$ cat src/rtl/rsa_pkg.sv
// Shared definitions for the RSA sequencing controller: FSM state encoding and
// default widths/limits used by the controller and its optional watchdog.
package rsa_pkg;

  typedef enum logic [1:0] {
    ST_IDLE = 2'd0,
    ST_LOAD = 2'd1,
    ST_RUN  = 2'd2,
    ST_DONE = 2'd3
  } rsa_state_t;

  localparam int DEFAULT_WORD_SIZE      = 32;
  localparam int DEFAULT_TIMEOUT_CYCLES = 65535;

endpackage

$ cat src/rtl/rsa_watchdog.sv
// RUN-state cycle counter for the RSA controller; expired flags the last
// permitted RUN cycle so the controller can abort on that edge.
module rsa_watchdog
  import rsa_pkg::*;
#(
  parameter int TimeoutCycles = DEFAULT_TIMEOUT_CYCLES
) (
  input  logic clk,
  input  logic reset,
  input  logic clear,
  input  logic enable,
  output logic expired
);

  localparam int CntW = $clog2(TimeoutCycles + 1);

  logic [CntW-1:0] cnt_reg;

  // Counter holds j-1 during the j-th enabled cycle, so expiry lands on cycle TimeoutCycles.
  assign expired = enable && (cnt_reg == CntW'(TimeoutCycles - 1));

  always_ff @(posedge clk) begin
    if (reset || clear) begin
      cnt_reg <= '0;
    end else if (enable && !expired) begin
      cnt_reg <= cnt_reg + CntW'(1);
    end
  end

endmodule

$ cat src/rtl/rsa_controller.sv
// Load/run sequencer between the host valid/ready ports and the modexp datapath.
// Optional RUN watchdog is compiled in with RSA_CTRL_TIMEOUT_EN.
module rsa_controller
  import rsa_pkg::*;
#(
  parameter int WordSize      = DEFAULT_WORD_SIZE,
  parameter int LoadCycles    = 1,
  parameter int TimeoutCycles = DEFAULT_TIMEOUT_CYCLES
) (
  input  logic                clk,
  input  logic                reset,
  input  logic                in_valid,
  output logic                in_ready,
  input  logic [WordSize-1:0] in_text,
  input  logic [WordSize-1:0] in_key,
  input  logic [WordSize-1:0] in_mod,
  output logic                out_valid,
  input  logic                out_ready,
  output logic [WordSize-1:0] out_text,
  output logic                out_error,
  output logic                busy,
  output logic [WordSize-1:0] dp_input_text,
  output logic [WordSize-1:0] dp_key,
  output logic [WordSize-1:0] dp_mod,
  output logic                dp_load,
  output logic                dp_running,
  input  logic                dp_over,
  input  logic [WordSize-1:0] dp_output_text
);

  localparam int LoadCntW = (LoadCycles > 1) ? $clog2(LoadCycles) : 1;

  rsa_state_t          state_reg;
  logic [LoadCntW-1:0] load_cnt_reg;
  logic                in_ready_reg;
  logic                out_valid_reg;
  logic                out_error_reg;
  logic                busy_reg;
  logic                dp_load_reg;
  logic                dp_running_reg;
  logic [WordSize-1:0] out_text_reg;
  logic [WordSize-1:0] dp_text_reg;
  logic [WordSize-1:0] dp_key_reg;
  logic [WordSize-1:0] dp_mod_reg;
  logic                run_expired;

`ifdef RSA_CTRL_TIMEOUT_EN
  rsa_watchdog #(
    .TimeoutCycles(TimeoutCycles)
  ) u_watchdog (
    .clk    (clk),
    .reset  (reset),
    .clear  (state_reg != ST_RUN),
    .enable (state_reg == ST_RUN),
    .expired(run_expired)
  );
`else
  // Without the watchdog RUN never expires.
  assign run_expired = (TimeoutCycles < 0);
`endif

  always_ff @(posedge clk) begin
    if (reset) begin
      state_reg      <= ST_IDLE;
      load_cnt_reg   <= '0;
      in_ready_reg   <= 1'b0;
      out_valid_reg  <= 1'b0;
      out_error_reg  <= 1'b0;
      busy_reg       <= 1'b0;
      dp_load_reg    <= 1'b0;
      dp_running_reg <= 1'b0;
      out_text_reg   <= '0;
      dp_text_reg    <= '0;
      dp_key_reg     <= '0;
      dp_mod_reg     <= '0;
    end else begin
      case (state_reg)
        ST_IDLE: begin
          if (in_valid && in_ready_reg) begin
            dp_text_reg  <= in_text;
            dp_key_reg   <= in_key;
            dp_mod_reg   <= in_mod;
            in_ready_reg <= 1'b0;
            busy_reg     <= 1'b1;
            // A modulus below 2 has no meaningful result; reject without touching the datapath.
            if (in_mod < WordSize'(2)) begin
              state_reg     <= ST_DONE;
              out_valid_reg <= 1'b1;
              out_error_reg <= 1'b1;
              out_text_reg  <= '0;
            end else begin
              state_reg    <= ST_LOAD;
              dp_load_reg  <= 1'b1;
              load_cnt_reg <= '0;
            end
          end else begin
            in_ready_reg <= 1'b1;
          end
        end
        ST_LOAD: begin
          if (load_cnt_reg == LoadCntW'(LoadCycles - 1)) begin
            state_reg      <= ST_RUN;
            dp_load_reg    <= 1'b0;
            dp_running_reg <= 1'b1;
          end else begin
            load_cnt_reg <= load_cnt_reg + LoadCntW'(1);
          end
        end
        ST_RUN: begin
          if (dp_over) begin
            state_reg      <= ST_DONE;
            dp_running_reg <= 1'b0;
            out_valid_reg  <= 1'b1;
            out_error_reg  <= 1'b0;
            out_text_reg   <= dp_output_text;
          end else if (run_expired) begin
            state_reg      <= ST_DONE;
            dp_running_reg <= 1'b0;
            out_valid_reg  <= 1'b1;
            out_error_reg  <= 1'b1;
            out_text_reg   <= '0;
          end
        end
        ST_DONE: begin
          if (out_ready) begin
            state_reg     <= ST_IDLE;
            out_valid_reg <= 1'b0;
            busy_reg      <= 1'b0;
            in_ready_reg  <= 1'b1;
          end
        end
        default: state_reg <= ST_IDLE;
      endcase
    end
  end

  assign in_ready      = in_ready_reg;
  assign out_valid     = out_valid_reg;
  assign out_error     = out_error_reg;
  assign out_text      = out_text_reg;
  assign busy          = busy_reg;
  assign dp_load       = dp_load_reg;
  assign dp_running    = dp_running_reg;
  assign dp_input_text = dp_text_reg;
  assign dp_key        = dp_key_reg;
  assign dp_mod        = dp_mod_reg;

endmodule

$ cat config.mk
export PLATFORM = asap7
export DESIGN_NAME = rsa_controller
export DESIGN_NICKNAME = d
export VERILOG_FILES = /design/src/rtl/rsa_pkg.sv /design/src/rtl/rsa_watchdog.sv /design/src/rtl/rsa_controller.sv
export SDC_FILE = /design/constraint.sdc
export NUM_CORES = 1
export LEC_CHECK = 0
export ABC_CLOCK_PERIOD_IN_PS = 585
export BUFFER_PORTS_ARGS = -buffer_cell BUFx2_ASAP7_75t_R
export CORE_MARGIN = 1
export CORE_UTILIZATION = 52
export CORNER = BC
export CTS_BUF_LIST = BUFx4_ASAP7_75t_R BUFx8_ASAP7_75t_R
export DETAILED_ROUTE_END_ITERATION = 16
export PLACE_DENSITY = 0.85
export SLEW_MARGIN = 5
export SYNTH_ARGS = -nofsm -noshare
export SYNTH_HDL_FRONTEND = slang
export SYNTH_SLANG_ARGS = --single-unit
$ cat constraint.sdc
# times in ps, capacitances in fF
create_clock -name clk -period 585 [get_ports clk]
set_clock_uncertainty 15 [all_clocks]
set_input_delay 117 -clock clk [delete_from_list [all_inputs] [get_ports clk]]
set_output_delay 117 -clock clk [all_outputs]
set_load 2 [all_outputs]
; After elaboration in Yosys (flattened, before gate mapping)
; Index checks and enable logic that the tools add are counted.
[word_totals]
register_bits = 137
output_inout_bits = 134
wordCells = 71
[op_classes]
n_addsub = 1
magnitude_cmp = 1
n_eq_ne = 9
muxes = 32
reduce_logical = 16
[ops]
columns = operator, count
row1 = $mux 32, 3
row2 = $pmux 32 s2, 1
row3 = $lt 32x2->1 const B, 1
row4 = $mux 1, 15
row5 = $ne 2x2->1 const B, 6
row6 = $pmux 1 s2, 6
row7 = $reduce_and 4->1, 3
row8 = $mux 2, 5
row9 = $reduce_and 3->1, 3
row10 = $pmux 2 s4, 1
row11 = $reduce_bool 2->1, 4
row12 = $reduce_and 5->1, 1
row13 = $eq 2x2->1 const B, 2
row14 = $reduce_and 2->1, 2
row15 = $pmux 1 s3, 1
row16 = $reduce_bool 3->1, 1
row17 = $eq 2x1->1 const B, 1
row18 = $logic_not 2->1, 1
row19 = $add 1x1->1 const B, 1
row20 = $logic_and 1x1->1, 1

; Longest topological paths before layout
; Gate-level depths: netlist (run 1).
[depth]
depth_word = 4
ltp_mapped = 7

; Worst setup path before layout (run 1)
; No wires, ideal clock.
[synth_timing]
path_kind = input to register
from = in in_mod[29]
to = reg out_error_reg, in the netlist out_error
setup_time_ps = 14.9
arrival_ps = 257.9
path_slack_ps = 297.2
stages = 7
path_cell_list = OR4x1 > OR5x1 > OR4x1 > BUFx6f > BUFx6f > AO21x1 > AOI21x1
[synth_between]
elab_chain_len = 3
[synth_rtl]
columns = item, line
row1 = "start, declared", rsa_controller.sv:16  ; input logic [WordSize-1:0] in_mod,
row2 = $lt 32x2->1, rsa_controller.sv:86  ; if (in_mod < WordSize'(2)) begin
row3 = $ne 2x2->1 (no source line), n/a
row4 = $reduce_and 4->1 (no source line), n/a
row5 = "end signal, assigned", rsa_controller.sv:89  ; out_error_reg <= 1'b1;
row6 = "end signal, assigned", rsa_controller.sv:114  ; out_error_reg <= 1'b0;
row7 = "end signal, assigned", rsa_controller.sv:120  ; out_error_reg <= 1'b1;
row8 = "end, declared", rsa_controller.sv:37  ; logic out_error_reg;
; Every way passes these cells.
; A chain may end at the register's enable or synchronous reset.

; Worst setup path after layout (run 1)
[layout_timing]
from = in in_mod[29]
to = reg dp_load_reg, in the netlist dp_load
[layout_between]
elab_chain_len = 3
[layout_rtl]
columns = item, line
row1 = $lt 32x2->1, rsa_controller.sv:86
row2 = $ne 2x2->1 (no source line), n/a
row3 = $reduce_and 4->1 (no source line), n/a
row4 = "end signal, assigned", rsa_controller.sv:70  ; dp_load_reg <= 1'b0;
row5 = "end signal, assigned", rsa_controller.sv:93  ; dp_load_reg <= 1'b1;
row6 = "end signal, assigned", rsa_controller.sv:103  ; dp_load_reg <= 1'b0;
row7 = "end, declared", rsa_controller.sv:39  ; logic dp_load_reg;
; Every way passes these cells.

==> metrics.yaml, run 1 <==
grt_max_degree: 124
drv_slew: 0
rsz0062_at_grt: "no"
yosysWarnings: 1
drc_errors: 0
place_hpwl_mm: 1.368
initialDrtViolationCount: 172
worstPathMaxFanout: 36
dp.cells: 962
fin_setup_tns_ps: 0
htreeDepth: 4
final_nets: 1022
post-route-period-util: 0.5305
num_rows: 46
die_area_um2: 215.3
cts-root-buf: "BUFx4"
ys_seq_area_frac: 0.4749
finalCriticalPeriod_ps: 310.3
cts_tree: "done"
syn_avg_cell_area_um2: 0.1277
initial_core_util: 0.5321
fp.dieH_um: 14.67
core_area_um2: 156.9
comb_power_share: 0.232
gp_congestion: 0.5664
power_frac_seq: 0.453
finalCoreUtilization: 0.6743
synthXorXnorAreaFrac: 0
area_growth_pct: 26.71
irDropWorstVdd_mv: 2.368
crit_arrival_ps: 346
m2Wirelength_um: 650
r2r-end: "dp_key[8]$_SDFFE_PP0P_"
synth_fa_ha_area_frac: 0
cts_sinks: 136
yosys.area_share.simple: 0.1659
ios: 267
firstDrtPassIters: 4
cp-start-kind: "primary input"
crit_required_ps: 621
ctsLongestPathBuffers: 2
num_antenna_cells: 0
track_usage: 0.1062
post_cts_resized: 0
yosysUniqueCellTypes: 21
p_clk_frac: 0.314
synth_area_um2: 83.51
swShare: 0.2794
pre_cts_ws_ps: 211.3
multi_input_area_um2: 33.34
ys_seq_elements: 136
final_cells: 994
cp-startpoint: "in_mod[29]"
max_freq_mhz: 3222
dr_wl_m4_um: 340
r2r_start: "state_reg[1]$_SDFFE_PP0P_"
r2r_cells: 5
p_sw_uw: 264.0
p_int_uw: 681.1
final-setup-viol-count: 0
clk_pin_slew_ps: 12
numCtsBuffers: 17
grt_overflow_total: 0
synth_comb_area_leader: "compound AO/OA/AOI/OAI gates"
grt_pass1_vias: 6175
setup.worst_path.end: "dp_load$_SDFFE_PP0P_"
grt_pass1_wl_mm: 2.960
slew-limit-headroom: 0.1619
crit_type: "in -> reg"
wl_per_cell_um: 1.911
via_per_inst: 6.698
status: "finished clean"
die_x_um: 14.67
hold_buffers: 0
worst_pin_slew_ps: 268.2
portBuffers: 266
ant_nets: 0
fin_ws_ps: 274.7
synth.net_count: 787
hold_path_class: "reg -> reg"
clk-insertion-delay-late_ps: 56
end_kind: "flip-flop"
rrSetupSlack_ps: 282
wl_m3_um: 767
drive_gt1_frac: 0.4889
postCtsSetupRepairBufs: 0
register_area_um2: 39.66
fill_cells: 821
power.leakage_uw: 0.06553
pwr_density_cell_nw_per_um2: 8932
synth_compound_area_frac: 0.2332
maxCapViolations: 0
hold_violations: 0
vias: 6658
syn_inst: 654
routed_wl_mm: 1.900
[kinds of logic (layout without fill, tap and decap cells)]
| family | Yosys count | in the layout |
|---|---|---|
| flops | 136 | 136 |
| compound gates | 171 | 171 |
| simple gates | 155 | 155 |
| buf+inv | 192 | 440 |
[layout make-up]
class / instances / share of cell area
clock buffers: 20 / 0.03169
clock inverters: 12 / 0.008680
inverters: 139 / 0.05759
multi-input cells: 326 / 0.3151
flip-flops and latches: 136 / 0.3748
well taps: 92 / 0.02535
repair buffers: 269 / 0.1868
[placed cells by master (no fill, tap or decap)]
cell	netlist	routed
OR5x1	3	3
AND2x2	5	5
OR4x2	0	1
BUFx3	12	1
BUFx2	35	266
AO21x1	3	3
BUFx4	0	2
NAND2x1	98	98
OR3x1	2	2
INVx3	0	3
DFFHQNx1	136	136
OR4x1	7	6
AO32x1	32	32
INVx6	0	2
NOR3x1	1	1
INVx1	139	138
BUFx6f	5	2
OA21x2	34	34
NOR2x1	2	2
INVx2	0	6
AND4x2	1	1
INVx4	0	2
OA211x2	98	98
AOI21x1	2	2
AOI211x1	2	2
AND3x1	36	36
BUFx8	0	18
[worst max-delay path, stage by stage]
cell and delay, ps:
BUFx2 12, OR4x1 27, OR5x1 34, OR4x1 88, AND4x2 38, OA211x2 22
[worst min-delay path by stage]
stage               slack, ps                    start  depth (start not counted)                 endpoint
floorplan                  20  dp_running$_SDFFE_PP0P_                          1  dp_running$_SDFFE_PP0P_
global placement           21   out_error$_SDFFE_PP0P_                          1   out_error$_SDFFE_PP0P_
detailed placement         22   out_error$_SDFFE_PP0P_                          1   out_error$_SDFFE_PP0P_
finish                     21   out_error$_SDFFE_PP0P_                          1   out_error$_SDFFE_PP0P_
global route               23   out_error$_SDFFE_PP0P_                          1   out_error$_SDFFE_PP0P_
CTS                        22   out_error$_SDFFE_PP0P_                          1   out_error$_SDFFE_PP0P_
[metal layers]
metal,share of wire,track usage,vias up
M1,-,-,2650
M2,0.34,0.2426,3286
M7,0.00053,0,-
M3,0.40,0.1772,572
M6,0,0,3
M5,0.074,0.04946,5
M4,0.18,0.05900,142
[stage by stage]
step                      cell area [um^2]  power [uW]  hold slack, ps
final                                105.8       945.2           21.32
after global routing                 105.8       968.8           22.87
after CTS                            105.8       945.3           21.85
after detailed placement             101.6       654.7           21.62
after global placement               101.6       653.3           21.23
after floorplan                      83.51       587.9           20.21
[power groups by stage]
stage | sequential [uW] | clock, uW | combinational, uW
floorplan | 438 | 0 | 150
global placement | 439 | 0 | 214
detailed placement | 439 | 0 | 215
CTS | 429 | 300 | 217
global route | 430 | 311 | 228
finish | 428 | 297 | 220
[Yosys cell counts]
library cell  number  area, um^2
AND2x2             5      0.4374
AND3x1            36       3.149
AND4x2             1      0.1166
AO21x1             3      0.2624
AO32x1            32       3.732
AOI211x1           2      0.3499
AOI21x1            2      0.2333
BUFx2             35       2.552
BUFx3             12       1.050
BUFx4f             1      0.1166
BUFx6f             5      0.7290
DFFHQNx1         136       39.66
INVx1            139       6.080
NAND2x1           98       8.573
NOR2x1             2      0.1750
NOR3x1             1      0.1604
OA211x2           98       11.43
OA21x2            34       3.470
OR3x1              2      0.1750
OR4x1              7      0.7144
OR5x1              3      0.3499
(Power assumes the default switching activity.)
==> run 2, diff against run 1 <==
--- a/config.mk
+++ b/config.mk
@@ -5,14 +5,14 @@
 export SDC_FILE = /design/constraint.sdc
 export NUM_CORES = 1
 export LEC_CHECK = 0
-export ABC_CLOCK_PERIOD_IN_PS = 585
+export ABC_CLOCK_PERIOD_IN_PS = 290
 export BUFFER_PORTS_ARGS = -buffer_cell BUFx2_ASAP7_75t_R
 export CORE_MARGIN = 1
-export CORE_UTILIZATION = 52
+export CORE_UTILIZATION = 51
 export CORNER = BC
 export CTS_BUF_LIST = BUFx4_ASAP7_75t_R BUFx8_ASAP7_75t_R
 export DETAILED_ROUTE_END_ITERATION = 16
-export PLACE_DENSITY = 0.85
+export PLACE_DENSITY = 0.83
 export SLEW_MARGIN = 5
 export SYNTH_ARGS = -nofsm -noshare
 export SYNTH_HDL_FRONTEND = slang
==> constraint.sdc (replaced) <==
# times in ps, capacitances in fF
create_clock -name clk -period 290 [get_ports clk]
set_clock_uncertainty 15 [all_clocks]
set_input_delay 58 -clock clk [delete_from_list [all_inputs] [get_ports clk]]
set_output_delay 58 -clock clk [all_outputs]
set_load 2 [all_outputs]
==> run 2 against run 1 <==
  * Global-route usage is 0.17 points lower
  * First-iteration DRC count is 38% higher
  * Sequential cell count did not move
  * Clock power is 100% higher
  * Register-to-register slack got worse by 230 ps
  * Hold slack lost 18 ps
  * Power grew 100%
  * Critical path type is now reg -> reg
  * Critical path depth is the same
  * Worst setup slack lost 230 ps
  * Largest power group unchanged
  * Sequential power up 100%
  * Non-clock buffer count up 8
==> metrics.yaml, run 2 (synthesized netlist as in run 1, its figures left out) <==
gp_congestion: 0.5696  # +0.56%
max_freq_mhz: 4153
fin_setup_tns_ps: 0  # unchanged
core_area_um2: 161.7  # +3.0%
r2r_cells: 6  # +1
cp-start-kind: "flip-flop"
hold_path_class: "in -> reg"
fp.dieH_um: 14.80  # +0.85%
wl_per_cell_um: 1.907  # -0.21%
rsz0062_at_grt: "no"
power.leakage_uw: 0.06693  # +2.2%
grt_max_degree: 75  # -40%
num_antenna_cells: 0  # unchanged
max_stage_delay_ps: 53  # -35 ps
slew-limit-headroom: 0.6263  # +0.4644
portBuffers: 266  # unchanged
ant_nets: 0  # unchanged
final_common_cell: "BUFx2"
postCtsSetupRepairBufs: 0  # unchanged
worstHoldPathCells: 2  # +1
die_x_um: 14.80  # +0.85%
worst_pin_slew_ps: 119.6  # -148.6 ps
cp_common_cell: "BUFx6f"
initial_core_util: 0.5164  # -0.01574
grt_pass1_wl_mm: 2.917  # -1.5%
clk-insertion-delay-late_ps: 57  # about the same
firstDrtPassIters: 4  # unchanged
fin_hold_ws_ps: 3.096  # -18.23 ps
ctsLongestPathBuffers: 2  # unchanged
cts_tree: "done"
place_hpwl_mm: 1.391  # +1.7%
hold_end: "in_ready$_SDFFE_PP0P_"
via_per_inst: 6.653  # -0.67%
numCtsBuffers: 17  # unchanged
initialDrtViolationCount: 238  # +38%
grt_pass1_vias: 6206  # +0.50%
post_cts_resized: 0  # unchanged
r2r-end: "dp_key[12]$_SDFFE_PP0P_"
die_area_um2: 218.9  # +1.7%
hold_buffers: 0  # unchanged
finalCriticalPeriod_ps: 240.8
num_rows: 47  # +2.2%
crit_arrival_ps: 274  # -72 ps
ios: 267  # unchanged
cpMaxStageDelayCell: "DFFHQNx1"
end_kind: "flip-flop"
vias: 6680  # +0.33%
drc_errors: 0  # unchanged
cts_sinks: 136  # unchanged
routed_wl_mm: 1.915  # +0.79%
htreeDepth: 4  # unchanged
drive_gt1_frac: 0.4934  # +0.004493
track_usage: 0.1045  # -0.001744
layout_common_cells: "BUFx2, INVx1, DFFHQNx1"
final-setup-viol-count: 0  # unchanged
clk_pin_slew_ps: 13  # about the same
irDropWorstVdd_mv: 5.018  # +110%
grt_overflow_total: 0  # unchanged
fin_ws_ps: 49.22  # -225.5 ps
pre_cts_ws_ps: 37.14  # -174.2 ps
maxCapViolations: 0  # unchanged
hold_violations: 0  # unchanged
final_nets: 1030  # +0.78%
pwr_density_cell_nw_per_um2: 17790  # +99%
cts-root-buf: "BUFx4"
finalCoreUtilization: 0.6607  # -0.01363
critical_path.cell_chain: "INVx1 -> OR4x2 -> BUFx6f -> BUFx6f -> NAND2x1 -> OA211x2"
crit_required_ps: 323  # -297 ps
holdCritStartpoint: "reset"
area_growth_pct: 27.93
worstPathMaxFanout: 43  # +19%
crit_type: "reg -> reg"
status: "finished clean"
rrSetupSlack_ps: 49  # -233 ps
r2r_start: "state_reg[1]$_SDFFE_PP0P_"
power_uw: 1901  # +100%
drv_slew: 0  # unchanged
post-route-period-util: 0.8303
run 2: cell count changes in the layout (fill, tap and decap cells not counted):
cell,previous run,this run
INVx5,0,1
INVx4,2,3
BUFx3,1,5
BUFx6f,2,6
BUFx4,2,1
INVx3,3,7
BUFx8,18,17
INVx6,2,3
INVx2,6,1
run 2: per-stage QoR:
stage               std cells  area [um^2]
floorplan                 654        83.51
global placement          972        102.5
detailed placement        972        102.5
CTS                      1004        106.8
global route             1004        106.8
finish                   1004        106.8
run 2: cell type report:
class / count / area (um^2)
clock buffer: 18 / 3.076
clock inverter: 14 / 1.225
fill: 842 / 54.88
inverter: 139 / 6.094
multi-input combinational: 326 / 33.34
sequential: 136 / 39.66
tap: 94 / 2.741
timing repair buffer: 277 / 20.70
run 2: how the worst max path moves through the flow:
stage / slack, ps / to / from
final: 49 / dp_key[12]$_SDFFE_PP0P_ / state_reg[1]$_SDFFE_PP0P_
after global routing: 47 / dp_key[7]$_SDFFE_PP0P_ / state_reg[1]$_SDFFE_PP0P_
after CTS: 59 / dp_key[5]$_SDFFE_PP0P_ / state_reg[1]$_SDFFE_PP0P_
after detailed placement: 37 / dp_load$_SDFFE_PP0P_ / in_mod[29]
after global placement: 38 / out_error$_SDFFE_PP0P_ / in_mod[29]
after floorplan: 61 / out_error$_SDFFE_PP0P_ / in_mod[29]
run 2: routing by layer:
| layer | share of wire | wire length (um) | global-route usage | up-vias |
|---|---|---|---|---|
| M7 | 0 | 0 | 0 | - |
| M6 | 0 | 0 | 0 | 0 |
| M5 | 0.077 | 147 | 0.05073 | 2 |
| M4 | 0.16 | 309 | 0.05279 | 147 |
| M3 | 0.41 | 778 | 0.1761 | 512 |
| M2 | 0.35 | 679 | 0.2396 | 3353 |
| M1 | - | - | - | 2666 |
run 2: report_power, final:
part	leakage [uW]	internal [uW]	switching, uW	total [uW]
clock network	0.00358	303	301	605
logic	0.0412	223	209	432
registers	0.0222	821	43.1	864
run 2: worst max-delay path: cells and delay by family, from the launching register on:
family                 cells  cell delay [ps]
AOI/OAI and AO/OA          1               21
and+or+nand+nor            2               52
buffers and inverters      3               71
DFF                        1               53
==> run 3, diff against run 2 <==
--- a/config.mk
+++ b/config.mk
@@ -5,14 +5,14 @@
 export SDC_FILE = /design/constraint.sdc
 export NUM_CORES = 1
 export LEC_CHECK = 0
-export ABC_CLOCK_PERIOD_IN_PS = 290
+export ABC_CLOCK_PERIOD_IN_PS = 210
 export BUFFER_PORTS_ARGS = -buffer_cell BUFx2_ASAP7_75t_R
 export CORE_MARGIN = 1
-export CORE_UTILIZATION = 51
+export CORE_UTILIZATION = 46
 export CORNER = BC
 export CTS_BUF_LIST = BUFx4_ASAP7_75t_R BUFx8_ASAP7_75t_R
 export DETAILED_ROUTE_END_ITERATION = 16
-export PLACE_DENSITY = 0.83
+export PLACE_DENSITY = 0.8
 export SLEW_MARGIN = 5
 export SYNTH_ARGS = -nofsm -noshare
 export SYNTH_HDL_FRONTEND = slang
==> constraint.sdc (replaced) <==
# times in ps, capacitances in fF
create_clock -name clk -period 210 [get_ports clk]
set_clock_uncertainty 15 [all_clocks]
set_input_delay 42 -clock clk [delete_from_list [all_inputs] [get_ports clk]]
set_output_delay 42 -clock clk [all_outputs]
set_load 2 [all_outputs]
==> run 3 against run 2 <==
  * Worst setup slack worse by 48 ps
  * Core utilization rose by 4.1 points
  * Sequential power rose by 38%
  * Wire length rose by 27%
  * First-iteration DRC count down 38%
  * Cell area up 17%
  * Combinational power increased by 69%
  * Register-to-register slack lost 48 ps
  * Global-route usage rose by 0.93 points
  * Critical path depth stayed put
==> metrics.yaml, run 3 (synthesized netlist as in run 1, its figures left out) <==
fin_setup_tns_ps: 0  # unchanged
max_freq_mhz: 4800  # +16%
drv_slew: 0  # unchanged
worst_pin_slew_ps: 76.49  # -43.10 ps
m2Wirelength_um: 855  # +26%
cts_tree: "done"
gp_congestion: 0.5640  # -0.98%
multi_input_area_um2: 33.34  # unchanged
rsz0062_at_grt: "no"
end_kind: "flip-flop"
area_growth_pct: 49.37
track_usage: 0.1138  # +0.009345
clk_pin_slew_ps: 14  # about the same
wl_m3_mm: 1.142  # +47%
ctsLongestPathBuffers: 2  # unchanged
final_area_um2: 124.7  # +17%
crit_arrival_ps: 242  # -32 ps
register_area_um2: 39.67  # about the same
slew-limit-headroom: 0.7610  # +0.1347
ios: 267  # unchanged
grt_max_degree: 41  # -45%
final_nets: 1262  # +23%
crit_required_ps: 244  # -80 ps
highest_layer: "M5"
htreeDepth: 4  # unchanged
finalCriticalPeriod_ps: 208.3  # -32.45 ps
status: "finished clean"
core_area_um2: 177.9  # +10%
clk-insertion-delay-late_ps: 57  # about the same
grt_pass1_vias: 7367  # +19%
drive_gt1_frac: 0.5981  # +0.1047
via_per_inst: 6.564  # -1.3%
fill_cells: 759  # -9.9%
vias: 8139  # +22%
num_antenna_cells: 0  # unchanged
place_hpwl_mm: 1.495  # +7.5%
cts-root-buf: "BUFx4"
post_cts_resized: 0  # unchanged
die_x_um: 15.47  # +4.6%
initialDrtViolationCount: 147  # -38%
final_cells: 1240  # +24%
power_uw: 2754  # +45%
maxCapViolations: 0  # unchanged
cp-start-kind: "flip-flop"
cts_sinks: 136  # unchanged
grt_pass1_wl_mm: 3.597  # +23%
routed_wl_mm: 2.438  # +27%
portBuffers: 266  # unchanged
hold_path_class: "in -> reg"
die_area_um2: 239.4  # +9.4%
layout_common_cells: "BUFx2, INVx1, DFFHQNx1"
fp.dieH_um: 15.47  # +4.6%
finalCoreUtilization: 0.7013  # +0.04060
pwr_density_cell_nw_per_um2: 22080  # +24%
final_common_cell: "BUFx2"
irDropWorstVdd_mv: 7.175  # +43%
worstPathMaxFanout: 26  # -40%
dr_wl_m4_um: 318  # +2.9%
final-setup-viol-count: 0  # unchanged
crit_type: "reg -> reg"
hold_violations: 0  # unchanged
placed_cell_area_um2: 105.2  # +2.6%
power.leakage_uw: 0.07947  # +19%
wl_per_cell_um: 1.966  # +3.1%
initial_core_util: 0.4695  # -0.04694
grt_overflow_total: 0  # unchanged
dp.cells: 998  # +2.7%
numCtsBuffers: 17  # unchanged
num_rows: 49  # +4.3%
post-route-period-util: 0.9921  # +0.1618
drc_errors: 0  # unchanged
firstDrtPassIters: 4  # unchanged
ant_nets: 0  # unchanged
==> run 3: cell count changes in the layout (fill, tap and decap cells not counted) <==
cell,previous run,this run
DFFHQNx2,0,1
BUFx8,17,16
INVx4,3,2
INVx5,1,3
INVx1,138,137
INVx3,7,4
BUFx3,5,17
BUFx2,266,476
BUFx6f,6,16
DFFHQNx1,136,135
INVx2,1,4
BUFx4,1,2
==> run 3: final cells by class <==
type,instances,area share
flip-flops and latches,136,0.3180
repair buffers,509,0.3088
multi-input cells,326,0.2673
inverters,139,0.04897
clock buffers,18,0.02408
well taps,98,0.02291
clock inverters,14,0.009935
==> run 3: metal layers <==
| layer | vias to the layer above | GRT usage |
|---|---|---|
| M1 | 3130 | - |
| M2 | 4124 | 0.2566 |
| M3 | 739 | 0.2096 |
| M4 | 146 | 0.05168 |
| M5 | 0 | 0.04253 |
| M6 | 0 | 0 |
| M7 | - | 0 |
==> run 3: stage by stage <==
step | worst slack, ps | hold slack [ps]
floorplan | 0.8014 | 20.21
global placement | -19.07 | 21.43
detailed placement | -20.24 | 21.67
CTS | 7.718 | 0.08552
global route | 0.08230 | -0.8238
finish | 1.667 | 3.192
==> run 3: path summary, 6_finish.rpt <==
check                       endpoint                       from  depth (start not counted)  slack [ps]
max          dp_mod[12]$_SDFFE_PP0P_  state_reg[0]$_SDFFE_PP0P_                          6           2
min           dp_mod[9]$_SDFFE_PP0P_                  in_mod[9]                          3           3
max reg2reg  dp_mod[12]$_SDFFE_PP0P_  state_reg[0]$_SDFFE_PP0P_                          6           2
min reg2reg  dp_running$_SDFFE_PP0P_    dp_running$_SDFFE_PP0P_                          1          22
==> run 3: worst max-delay path, cell delays in order (launching register included) <==
cell and delay, ps:
DFFHQNx2 46, INVx1 10, OR4x2 38, BUFx6f 21
BUFx6f 24, NAND2x1 13, OA211x2 21
==> run 3: where the power goes <==
| group | switching, uW | leakage (uW) | total (uW) | internal, uW |
|---|---|---|---|---|
| clock | 421 | 0.00352 | 831 | 409 |
| combinational | 334 | 0.0537 | 729 | 395 |
| sequential | 60.4 | 0.0222 | 1190 | 1130 |
| total | 816 | 0.0795 | 2750 | 1940 |
==> run 3: what timing repair did <==
action                                  in CTS  in global routing
endpoints found under the hold margin      133                 49
hold buffers                               161                 49
setup buffers                                0                  0
endpoints found under the setup margin       0                  0
